File: src/rtl/button_ctrl.sv
// button_ctrl: multi-channel push-button front end.
//
// Each channel synchronises its raw button input, optionally debounces it, reports the
// debounced level, pulses on every accepted press and steps a small wrap-around state
// counter on each press (N_STATES = 2 gives a toggle).
//
// Build option:
//   BUTTON_CTRL_DEBOUNCE_EN defined   - per-channel debounce counters; a level change is
//                                       accepted after DEBOUNCE_CYCLES stable samples.
//   BUTTON_CTRL_DEBOUNCE_EN undefined - no counters; o_level is the synchroniser output.
//
// Ports:
//   i_clock  - system clock, rising edge
//   i_reset  - asynchronous active-low reset
//   i_signal - raw button inputs, bit i = channel i
//   i_clear  - synchronous per-channel state clear
//   o_level  - debounced button level
//   o_press  - one-cycle pulse per accepted rising edge
//   o_state  - channel i state in bits [i*STATE_W +: STATE_W]

module button_ctrl #(
  parameter int unsigned N_BUTTON        = 4,
  parameter int unsigned DEBOUNCE_CYCLES = 1000,
  parameter int unsigned N_STATES        = 2,
  parameter int unsigned STATE_W         = 1
) (
  input  logic                        i_clock,
  input  logic                        i_reset,
  input  logic [N_BUTTON-1:0]         i_signal,
  input  logic [N_BUTTON-1:0]         i_clear,
  output logic [N_BUTTON-1:0]         o_level,
  output logic [N_BUTTON-1:0]         o_press,
  output logic [N_BUTTON*STATE_W-1:0] o_state
);

  localparam logic [STATE_W-1:0] STATE_LAST = STATE_W'(N_STATES - 1);
  localparam logic [STATE_W-1:0] STATE_ONE  = STATE_W'(1);

  // Two-flop synchroniser
  logic [N_BUTTON-1:0] sync_meta_q;
  logic [N_BUTTON-1:0] sync_q;

  always_ff @(posedge i_clock or negedge i_reset) begin
    if (!i_reset) begin
      sync_meta_q <= '0;
      sync_q      <= '0;
    end else begin
      sync_meta_q <= i_signal;
      sync_q      <= sync_meta_q;
    end
  end

  // level_cur is what o_level shows now; level_nxt is what it shows after the next edge.
  logic [N_BUTTON-1:0] level_cur;
  logic [N_BUTTON-1:0] level_nxt;

`ifdef BUTTON_CTRL_DEBOUNCE_EN
  localparam int unsigned      CNT_W    = $clog2(DEBOUNCE_CYCLES + 1);
  localparam logic [CNT_W-1:0] CNT_LAST = CNT_W'(DEBOUNCE_CYCLES - 1);
  localparam logic [CNT_W-1:0] CNT_ONE  = CNT_W'(1);

  logic [N_BUTTON-1:0] level_q;
  logic [CNT_W-1:0]    cnt_q [N_BUTTON];
  logic [CNT_W-1:0]    cnt_d [N_BUTTON];

  // The counter only ever reaches DEBOUNCE_CYCLES-1: the next differing sample is the
  // accepting one, which updates the level and clears the count, so it cannot wrap.
  always_comb begin
    level_nxt = level_q;
    for (int i = 0; i < N_BUTTON; i++) begin
      cnt_d[i] = cnt_q[i];
      if (sync_q[i] == level_q[i]) begin
        cnt_d[i] = '0;
      end else if (cnt_q[i] == CNT_LAST) begin
        cnt_d[i]     = '0;
        level_nxt[i] = sync_q[i];
      end else begin
        cnt_d[i] = cnt_q[i] + CNT_ONE;
      end
    end
  end

  always_ff @(posedge i_clock or negedge i_reset) begin
    if (!i_reset) begin
      level_q <= '0;
      for (int i = 0; i < N_BUTTON; i++) begin
        cnt_q[i] <= '0;
      end
    end else begin
      level_q <= level_nxt;
      for (int i = 0; i < N_BUTTON; i++) begin
        cnt_q[i] <= cnt_d[i];
      end
    end
  end

  assign level_cur = level_q;
`else
  assign level_cur = sync_q;
  assign level_nxt = sync_meta_q;
`endif

  assign o_level = level_cur;

  // Accepted rising edge: level is 0 now and becomes 1 on this edge
  logic [N_BUTTON-1:0] rise;
  assign rise = level_nxt & ~level_cur;

  logic [N_BUTTON-1:0] press_q;
  logic [STATE_W-1:0]  state_q [N_BUTTON];
  logic [STATE_W-1:0]  state_d [N_BUTTON];

  // Clear wins over a simultaneous advance; the press pulse is unaffected by clear.
  always_comb begin
    for (int i = 0; i < N_BUTTON; i++) begin
      state_d[i] = state_q[i];
      if (i_clear[i]) begin
        state_d[i] = '0;
      end else if (rise[i]) begin
        state_d[i] = (state_q[i] == STATE_LAST) ? '0 : state_q[i] + STATE_ONE;
      end
    end
  end

  always_ff @(posedge i_clock or negedge i_reset) begin
    if (!i_reset) begin
      press_q <= '0;
      for (int i = 0; i < N_BUTTON; i++) begin
        state_q[i] <= '0;
      end
    end else begin
      press_q <= rise;
      for (int i = 0; i < N_BUTTON; i++) begin
        state_q[i] <= state_d[i];
      end
    end
  end

  assign o_press = press_q;

  always_comb begin
    o_state = '0;
    for (int i = 0; i < N_BUTTON; i++) begin
      o_state[i*STATE_W +: STATE_W] = state_q[i];
    end
  end

endmodule

File: config.mk
export PLATFORM = asap7
export DESIGN_NAME = button_ctrl
export DESIGN_NICKNAME = d
export VERILOG_FILES = /design/src/rtl/button_ctrl.sv
export SDC_FILE = /design/constraint.sdc
export NUM_CORES = 1
export LEC_CHECK = 0
export BUFFER_PORTS_ARGS = -buffer_cell BUFx2_ASAP7_75t_R
export CORE_ASPECT_RATIO = 1.75
export CORE_MARGIN = 1
export CORE_UTILIZATION = 28
export CORNER = WC
export CTS_CLUSTER_DIAMETER = 50
export DETAILED_ROUTE_END_ITERATION = 8
export PLACE_DENSITY = 0.52
export SLEW_MARGIN = 10
export SYNTH_ARGS = -nofsm -noshare
export SYNTH_HDL_FRONTEND = slang
export SYNTH_SLANG_ARGS = --single-unit
export TNS_END_PERCENT = 1
File: constraint.sdc
# times in ps, capacitances in fF
create_clock -name i_clock -period 470 [get_ports i_clock]
set_input_delay 94 -clock i_clock [delete_from_list [all_inputs] [get_ports i_clock]]
set_output_delay 94 -clock i_clock [all_outputs]
set_load 1 [all_outputs]
[After elaboration in Yosys (flattened, before gate mapping)]
Index checks and enable logic that the tools add are counted.
Storage, ports and cells
  register bits after elaboration: 16
  output and inout bits: 12
  input port bits: 10
  logic and storage cells: 29
Operators by class
  add/sub/neg operators: 4
  reduce and logical (&&, ||, !) cells: 4
  bitwise gates (word level): 2
  muxes and demuxes: 12
Operators by type and width (number)
  $mux 1: 12
  $reduce_bool 2->1: 4
  $add 1x1->1 const B: 4
  $and 4x4->4: 1
  $not 4->4: 1

[Logic depth before layout (Yosys ltp)]
Gate-level depths: netlist of the first run.
  word-level depth: 4
  mapped depth: 3
  mapped depth without buffers: 3

[Least setup slack after synthesis of the first run]
OpenSTA, ideal clock, no wires.
  path type: register to output
  from: register sync_q[1], in the netlist o_level[1]
  to: output o_level[1]
  cell stages (with the launch flop): 2
  path buffers: 0
  data arrival time: 119.1 ps
  setup slack: 256.9 ps
  required time: 376.0 ps
  path through: DFFASRHQNx1 > INVx3
RTL lines
  start, declared: line 41  | logic [N_BUTTON-1:0] sync_q;
  start signal, assigned: line 49  | sync_q <= sync_meta_q;
  end, declared: line 31  | output logic [N_BUTTON-1:0] o_level,
No word-level cell between the ends.

[Final worst setup path of the first run]
  from: register sync_q[3], in the netlist o_level[3]
  to: output o_level[3]
No word-level cell between the ends.

==> impl_metrics.csv, run 1 <==
group,metric,value,unit
outcome,status,"finished clean",
route,dr.pass1.iters,1,
placement,place_hpwl,105,µm
route,drc,0,
power,pwr-share-clk,29.0,%
cts,cts_buffer_depth,2,
cts,path_clk_slew,38,ps
cts,hold_buffers,0,
grt,grt_pass1_wl,209,µm
cts,cts_tree,"done",
route,drt-vias-per-instance,3.79,
cts,clock-sinks,16,
timing,rsz0062_at_grt,"no",
cts,cts_buffers,3,
cts,htreeDepth,1,
flow_run,cap_violations,0,
yosys,syn_inst,49,
route,ant_nets,0,
timing,clock.fmax,3.12,GHz
die,num_rows,26,
power,switchingPower,13.5,µW
timing,setup_violations,0,
critical_path,worstPathRequired,376,ps
yosys,synth-seq-cells,16,
timing,finalHoldViolCount,0,
yosys,yosysTopAreaCell,"DFFASRHQNx1",
grt,grt_start_max_net_pins,17,
route,first_iter_violations,0,
critical_path,max_stage_delay,116,ps
timing,final.setup.tns,0,ps
yosys,synthTopCellsByArea,"DFFASRHQNx1 (71%), AOI21x1 (5.5%), INVx2 (5.5%), AND2x2 (4.1%), AO21x1 (4.1%)",
yosys,synth_top_area_share,70.9,%
die,die_h,9.31,µm
route,routed_wl,125,µm
timing,finalCriticalPeriod,321,ps
cts,cts_root_buf,"BUFx2",
timing,worst_slack,149,ps
placement,gp_congestion,0.510,
timing,worstMarginPinSlew,104,ps
critical_path,crit_start,"o_level[3]",
critical_path,cp_top_family,"flip-flops",
grt,grt_pass1_vias,542,
power,power_density,3770,nW/µm²
die,die_area,57.5,µm²
yosys,syn_area_per_cell,0.175,µm²
cells_and_area,drive_gt1_share,45.5,%
critical_path,endpoint_kind,"output pin",
die,core_area,28.8,µm²
min_path,holdCritPathClass,"input port to flop",
route,dr_total_vias,530,
cells_and_area,diodes,0,
timing,slew_violations,0,
power,comb_power_share,15.2,%
grt,gr-total-overflow,0,
timing,skew,3.99,ps
power,seq_power_share,55.7,%
power,power.leakage,0.0989,µW
min_path,min_from,"i_signal[3]",
die,die_w,6.18,µm
critical_path,worst-path-buf-inv,2,
die,io_pins,22,
critical_path,worst-path-max-fanout,3,
route,wire_per_inst,0.893,µm
cts,cts_setup_buffers,0,
timing,maxSlewHeadroom,67.5,%
yosys,ys_seq_area_share,70.9,%
die,initial_core_util,29.7,%
yosys,yosysWarningCount,1,
placement,place_ws,225,ps
critical_path,worstSetupStartpointType,"flop",
critical_path,arrival,227,ps
timing,fin_crit_sh,68.3,%
critical_path,crit_type,"flop to output pin",
yosys,netlist_area,8.56,µm²
critical_path,critical_path.cell_chain,"INVx3 > BUFx2",
critical_path,timing.rr.start,"o_level[1]",
grt,grt.total_usage,3.05,%
placement,io_buffer_count,21,
cts,ctsResizeCount,0,
power,netSwitchingFraction,28.7,%
cts,clk_latency,61,ps
power,p_int,33.4,µW
critical_path,slowest_stage,"DFFASRHQNx1",
cells_and_area,nNetsFinal,100,
cells_and_area,area_growth,45.8,%
yosys,yosysUniqueCellTypes,9,
power,irDropWorstVdd,788,µV
## cell families after synthesis
group,synth area share (%)
AO/OA/AOI/OAI,9.54
AND/OR/NAND/NOR,8.18
flip-flops,70.9
buffers and inverters,10.9
other,0.511
## worst register-to-register path, stage delays in order (launching register included)
cell and delay, ps:
DFFASRHQNx1 109, INVx3 17, OR3x1 48, AOI21x1 20
## path summary, 6_finish.rpt
check	end	slack, ps	depth (start not counted)
worst max-delay path	o_level[3]	149	2
worst min-delay path	level_nxt[3]	27	1
worst max register to register	o_state[1]	252	3
worst min register to register	o_level[0]	79	1
max in group asynchronous	o_press[1]	404	1
min in group asynchronous	o_level[2]	36	1
## through the flow
step	total power, µW	util, %	hold WS (ps)	cell area [µm²]	cells
final	47.1	43.3	27.2	12.5	140
after global routing	48.9	43.3	22.0	12.5	140
after CTS	47.6	43.3	25.6	12.5	140
after detailed placement	34.1	42.6	81.7	12.3	137
after global placement	34.0	42.6	81.3	12.3	137
after floorplan	30.6	-	65.8	9.21	64
## power groups by stage
stage          Combinational [µW]  Sequential, µW  Clock, µW
6_report                     7.18            26.2       13.7
5_1_grt                      7.71            26.3       14.9
4_1_cts                      7.29            26.2       14.1
3_5_place_dp                 7.28            26.9          0
3_3_place_gp                 7.19            26.8          0
2_1_floorplan                3.89            26.7          0
## cell usage after synthesis
| cell type | number |
|---|---|
| AND2x2 | 4 |
| AO21x1 | 4 |
| AOI21x1 | 4 |
| DFFASRHQNx1 | 16 |
| INVx1 | 4 |
| INVx2 | 8 |
| INVx3 | 4 |
| OR3x1 | 4 |
| TIEHIx1 | 1 |
## cell type report
class	instances	area, µm²
multi-input combinational	16	1.52
inverter	16	0.933
tie	16	0.700
tap	52	1.52
clock buffer	3	0.219
timing repair buffer	21	1.53
fill	173	16.3
sequential	16	6.07
## layer usage
layer / wire length [µm] / part of all wire [%] / global-route usage [%] / vias to the layer above
M1: - / - / - / 204
M2: 39 / 31 / 4.89 / 279
M3: 56 / 45 / 5.63 / 28
M4: 15 / 12 / 2.09 / 19
M5: 12 / 9.6 / 2.53 / 0
M6: 0 / 0 / 0 / 0
M7: 0 / 0 / 0 / -
## placed cells by master (no fill, tap or decap)
cell type / n
TIEHIx1: 16
BUFx2: 24
INVx1: 4
INVx3: 4
INVx2: 8
AOI21x1: 4
AND2x2: 4
DFFASRHQNx1: 16
OR3x1: 4
AO21x1: 4
## registers in the layout (all words and copies together), names as in the netlist
name and cells:
level_nxt 4, o_level 4, o_press 4, o_state 4
No activity file was read; power rests on OpenSTA's default activity.
==> inputs of run 2 (changes only) <==
==> constraint.sdc (replaced) <==
# times in ps, capacitances in fF
create_clock -name i_clock -period 300 [get_ports i_clock]
set_input_delay 60 -clock i_clock [delete_from_list [all_inputs] [get_ports i_clock]]
set_output_delay 60 -clock i_clock [all_outputs]
set_load 1 [all_outputs]
==> run 2 against run 1 <==
Effect of this change:
- worst setup slack worse by 140 ps
- sequential cell count stayed put
- combinational power is 77% higher
- core utilization is 2.0 points higher
- via count is 6.4% higher
- first-iteration DRC count is 17 higher
- worst hold slack worse by 26 ps
- power is 61% higher
- clock-buffer cell count stayed put
- sequential share of layout area is 2.2 points lower
- routed wire length is 8.0% higher
- global-route usage is 0.22 points higher
- critical endpoint is now o_level[2]
- largest cell class unchanged
- largest power group unchanged
==> impl_metrics.csv, run 2 (synthesized netlist as in run 1, its figures left out) <==
group,metric,value,unit
timing,slew_violations,0,
cells_and_area,final_cell_mix,"BUFx2 (32), DFFASRHQNx1 (16), TIEHIx1 (16), INVx2 (8)",
timing,finalHoldViolCount,0,
route,ant_nets,0,
cts,path_clk_slew,38,ps
flow_run,cap_violations,0,
critical_path,crit_start,"o_level[2]",
power,irDropWorstVdd,1130,µV
power,power.leakage,0.106,µW
route,drt-vias-per-instance,3.81,
cells_and_area,nNetsFinal,108,
critical_path,r2r_cells,3,
cells_and_area,drive_gt1_share,50.0,%
timing,worstMarginPinSlew,106,ps
timing,skew,3.39,ps
route,drc,0,
die,die_area,57.5,µm²
route,dr_total_vias,564,
critical_path,r2r-end,"o_state[2]",
die,io_pins,22,
power,power_density,5790,nW/µm²
grt,grt.total_usage,3.27,%
die,core_area,28.8,µm²
critical_path,worstSetupStartpointType,"flop",
cts,cts_buffers,3,
route,dr.pass1.iters,2,
route,first_iter_violations,17,
outcome,status,"finished clean",
cells_and_area,final_common_cell,"BUFx2",
critical_path,crit_path_end,"o_level[2]",
timing,setup_violations,0,
placement,gp_congestion,0.510,
grt,grt_start_max_net_pins,17,
cells_and_area,area_growth,52.6,%
die,die_h,9.31,µm
die,num_rows,26,
placement,io_buffer_count,21,
critical_path,worst-path-max-fanout,3,
route,routed_wl,135,µm
cells_and_area,fillCellCount,162,
cts,cts_root_buf,"BUFx2",
cts,cts_setup_buffers,0,
cts,clock-sinks,16,
cts,hold_buffers,8,
critical_path,worstPathRequired,240,ps
cts,htreeDepth,1,
cells_and_area,fin_area,13.1,µm²
critical_path,crit_type,"flop to output pin",
critical_path,rrSetupSlack,78,ps
route,wire_per_inst,0.912,µm
die,initial_core_util,29.7,%
critical_path,arrival,229,ps
timing,clock.fmax,3.46,GHz
cells_and_area,finalCoreUtilization,45.3,%
placement,place_hpwl,114,µm
grt,grt_pass1_wl,220,µm
timing,maxSlewHeadroom,66.9,%
timing,rsz0062_at_grt,"no",
placement,placed_area,12.3,µm²
cts,cts_tree,"done",
timing,fin_crit_sh,96.2,%
grt,gr-total-overflow,0,
timing,finalCriticalPeriod,289,ps
cells_and_area,diodes,0,
grt,grt_pass1_vias,561,
die,die_w,6.18,µm
critical_path,timing.rr.start,"o_level[2]",
cts,cts_buffer_depth,2,
cts,clk_latency,62,ps
critical_path,endpoint_kind,"output pin",
min_path,holdCritPathClass,"input port to asynchronous set/reset pin",
cts,ctsResizeCount,0,
timing,final.setup.tns,0,ps
==> run 2: cell count changes in the layout (fill, tap and decap cells not counted), sizes merged <==
cell,delta
BUF,+8
==> run 2: area by class of cell <==
class,count,area (µm²),share of cell area (%)
multi-input cells,16,1.52,11.6
clock buffers,3,0.219,1.67
repair buffers,29,2.11,16.2
flip-flops and latches,16,6.07,46.4
tie cells,16,0.700,5.36
well taps,52,1.52,11.6
inverters,16,0.933,7.14
==> run 2: critical path: stages, from the launching register on <==
cell and delay [ps]:
DFFASRHQNx1 117, INVx3 19, BUFx2 30
==> run 2: worst min path at each step <==
stage                        end  cells past startpoint
finish              level_nxt[2]                      1
global route          o_state[0]                      1
CTS                 level_nxt[2]                      1
detailed placement  level_nxt[2]                      1
global placement    level_nxt[0]                      1
floorplan           level_nxt[0]                      0
==> run 2: report_power, final <==
part	leakage (µW)	total, µW	switching [µW]	internal (µW)
Clock	0.00283	21.9	13.8	8.06
Sequential	0.0367	41.1	2.05	39.0
Combinational	0.0668	12.7	6.20	6.39
==> run 2: through the flow <==
stage	setup slack, ps	hold slack (ps)	total power (µW)	cells
after floorplan	87.8	31.8	48.0	64
after CTS	9.23	0.709	76.6	148
after global routing	1.26	1.11	78.6	148
after detailed placement	79.0	66.9	53.5	137
after global placement	84.2	66.8	53.2	137
final	11.4	1.01	75.6	148
==> run 2: routing by layer <==
| metal | track usage, % | wire length [µm] |
|---|---|---|
| M2 | 5.39 | 40 |
| M3 | 6.06 | 67 |
| M4 | 2.09 | 16 |
| M5 | 2.67 | 10 |
| M6 | 0 | 0 |
| M7 | 0 | 0 |
==> inputs of run 3 (changes only) <==
--- a/config.mk
+++ b/config.mk
@@ -12,6 +12,7 @@
 export CORNER = WC
 export CTS_CLUSTER_DIAMETER = 50
 export DETAILED_ROUTE_END_ITERATION = 8
+export HOLD_SLACK_MARGIN = 3.0
 export PLACE_DENSITY = 0.52
 export SLEW_MARGIN = 10
 export SYNTH_ARGS = -nofsm -noshare
==> run 3 against run 2 <==
Effect of this change:
- core utilization increased by 0.25 points
- non-clock buffer count is 1 higher
- clock power about the same
- clock-buffer cell count stayed put
- worst hold slack improved by 17 ps
- first-iteration DRC count fell by 24%
- maximum frequency up 0.11%
- critical endpoint unchanged
- largest cell class unchanged
==> impl_metrics.csv, run 3 (synthesized netlist as in run 1, its figures left out) <==
group,metric,value,unit
outcome,status,"finished clean",
critical_path,crit_type,"flop to output pin",
timing,fin_crit_sh,96.1,%
power,switchingPower,22.2,µW
route,wire_per_inst,0.906,µm
timing,worst_slack,11.7,ps
placement,io_buffer_count,21,
die,io_pins,22,
die,die_w,6.18,µm
cells_and_area,area_growth,53.5,%
route,ant_nets,0,
critical_path,max_stage_delay,117,ps
grt,grt.total_usage,3.33,%
min_path,holdCritPathClass,"input port to flop",
route,routed_wl,135,µm
cts,cts_setup_buffers,0,
grt,grt_start_max_net_pins,17,
placement,place_hpwl,114,µm
power,power.leakage,0.107,µW
power,comb_power_share,16.9,%
timing,maxSlewHeadroom,67.2,%
grt,grt_pass1_vias,567,
critical_path,slowest_stage,"DFFASRHQNx1",
cts,ctsResizeCount,0,
route,drc,0,
die,die_area,57.5,µm²
cts,cts_buffer_depth,2,
timing,rsz0062_at_grt,"no",
critical_path,worst-path-max-fanout,3,
critical_path,critical_path.cell_chain,"INVx3 > BUFx2",
cells_and_area,fin_area,13.1,µm²
power,irDropWorstVdd,1190,µV
cts,cts_buffers,3,
route,first_iter_violations,13,
route,dr.pass1.iters,2,
timing,slew_violations,0,
placement,placed_area,12.3,µm²
route,drt-vias-per-instance,3.83,
timing,clock.fmax,3.47,GHz
cts,clock-sinks,16,
critical_path,worstSetupStartpointType,"flop",
timing,finalHoldViolCount,0,
power,power_density,5770,nW/µm²
timing,skew,3.52,ps
timing,finalCriticalPeriod,288,ps
route,dr_total_vias,571,
power,p_int,53.5,µW
critical_path,endpoint_kind,"output pin",
cts,cts_root_buf,"BUFx2",
placement,gp_congestion,0.510,
grt,gr-total-overflow,0,
critical_path,arrival,228,ps
cells_and_area,final_common_cell,"BUFx2",
cells_and_area,nNetsFinal,109,
placement,place_ws,79.0,ps
timing,setup_violations,0,
timing,final.setup.tns,0,ps
cts,cts_tree,"done",
grt,grt_pass1_wl,225,µm
power,netSwitchingFraction,29.3,%
die,initial_core_util,29.7,%
cells_and_area,drive_gt1_share,50.5,%
die,core_area,28.8,µm²
die,num_rows,26,
cts,clk_latency,62,ps
cts,path_clk_slew,40,ps
die,die_h,9.31,µm
cts,htreeDepth,1,
cells_and_area,diodes,0,
power,pwr-share-clk,29.0,%
timing,worstMarginPinSlew,105,ps
cells_and_area,final_cell_mix,"BUFx2 (33), DFFASRHQNx1 (16), TIEHIx1 (16), INVx2 (8)",
flow_run,cap_violations,0,
power,seq_power_share,54.1,%
critical_path,worstPathRequired,240,ps
run 3: cell count changes in the layout (fill, tap and decap cells not counted), sizes merged:
cell  before  now
BUF       32   33
run 3: area by class of cell:
cell class	instances	area [µm²]
Inverter	16	0.933
Clock buffer	3	0.219
Multi-Input combinational cell	16	1.52
Timing Repair Buffer	30	2.19
Sequential cell	16	6.07
Fill cell	164	15.7
Tie cell	16	0.700
Tap cell	52	1.52
run 3: final timing paths:
path / startpoint / endpoint / slack, ps / cells after the start
max in group asynchronous: i_reset / o_level[2] / 245 / 2
max reg2reg: o_level[2] / o_state[2] / 78 / 3
min: i_signal[3] / level_nxt[3] / 18 / 2
max: o_level[2] / o_level[2] / 12 / 2
min in group asynchronous: i_reset / o_state[2] / 23 / 2
min reg2reg: level_nxt[0] / o_level[0] / 79 / 1
run 3: through the flow:
step	utilization [%]	cells	total power, µW	hold slack (ps)
final	45.6	149	75.9	17.9
after global routing	45.6	149	78.7	13.4
after CTS	45.6	149	76.7	16.4
after detailed placement	42.6	137	53.5	66.9
after global placement	42.6	137	53.2	66.8
after floorplan	-	64	48.0	31.8
run 3: critical path: cells and delay by family, from the launching register on:
kind,cells,cell delay [ps]
flops,1,117
buf+inv,2,48
run 3: power by group through the flow:
stage,Combinational [µW],Clock (µW),Sequential (µW)
after floorplan,6.08,0,41.9
after global routing,13.7,23.8,41.2
after detailed placement,11.4,0,42.1
final,12.8,22.0,41.1
after global placement,11.2,0,42.0
after CTS,13.0,22.7,41.1
run 3: routing by layer:
| metal | routed length (µm) | GRT usage, % | vias to the layer above |
|---|---|---|---|
| M5 | 11 | 2.74 | 0 |
| M1 | - | - | 222 |
| M7 | 0 | 0 | - |
| M3 | 67 | 6.11 | 34 |
| M6 | 0 | 0 | 0 |
| M4 | 17 | 2.25 | 16 |
| M2 | 38 | 5.46 | 299 |
run 3: what timing repair did:
item | 4_1_cts | 5_1_grt
hold endpoints to repair | 24 | 0
hold buffers | 9 | 0
endpoints found under the setup margin | 0 | 0
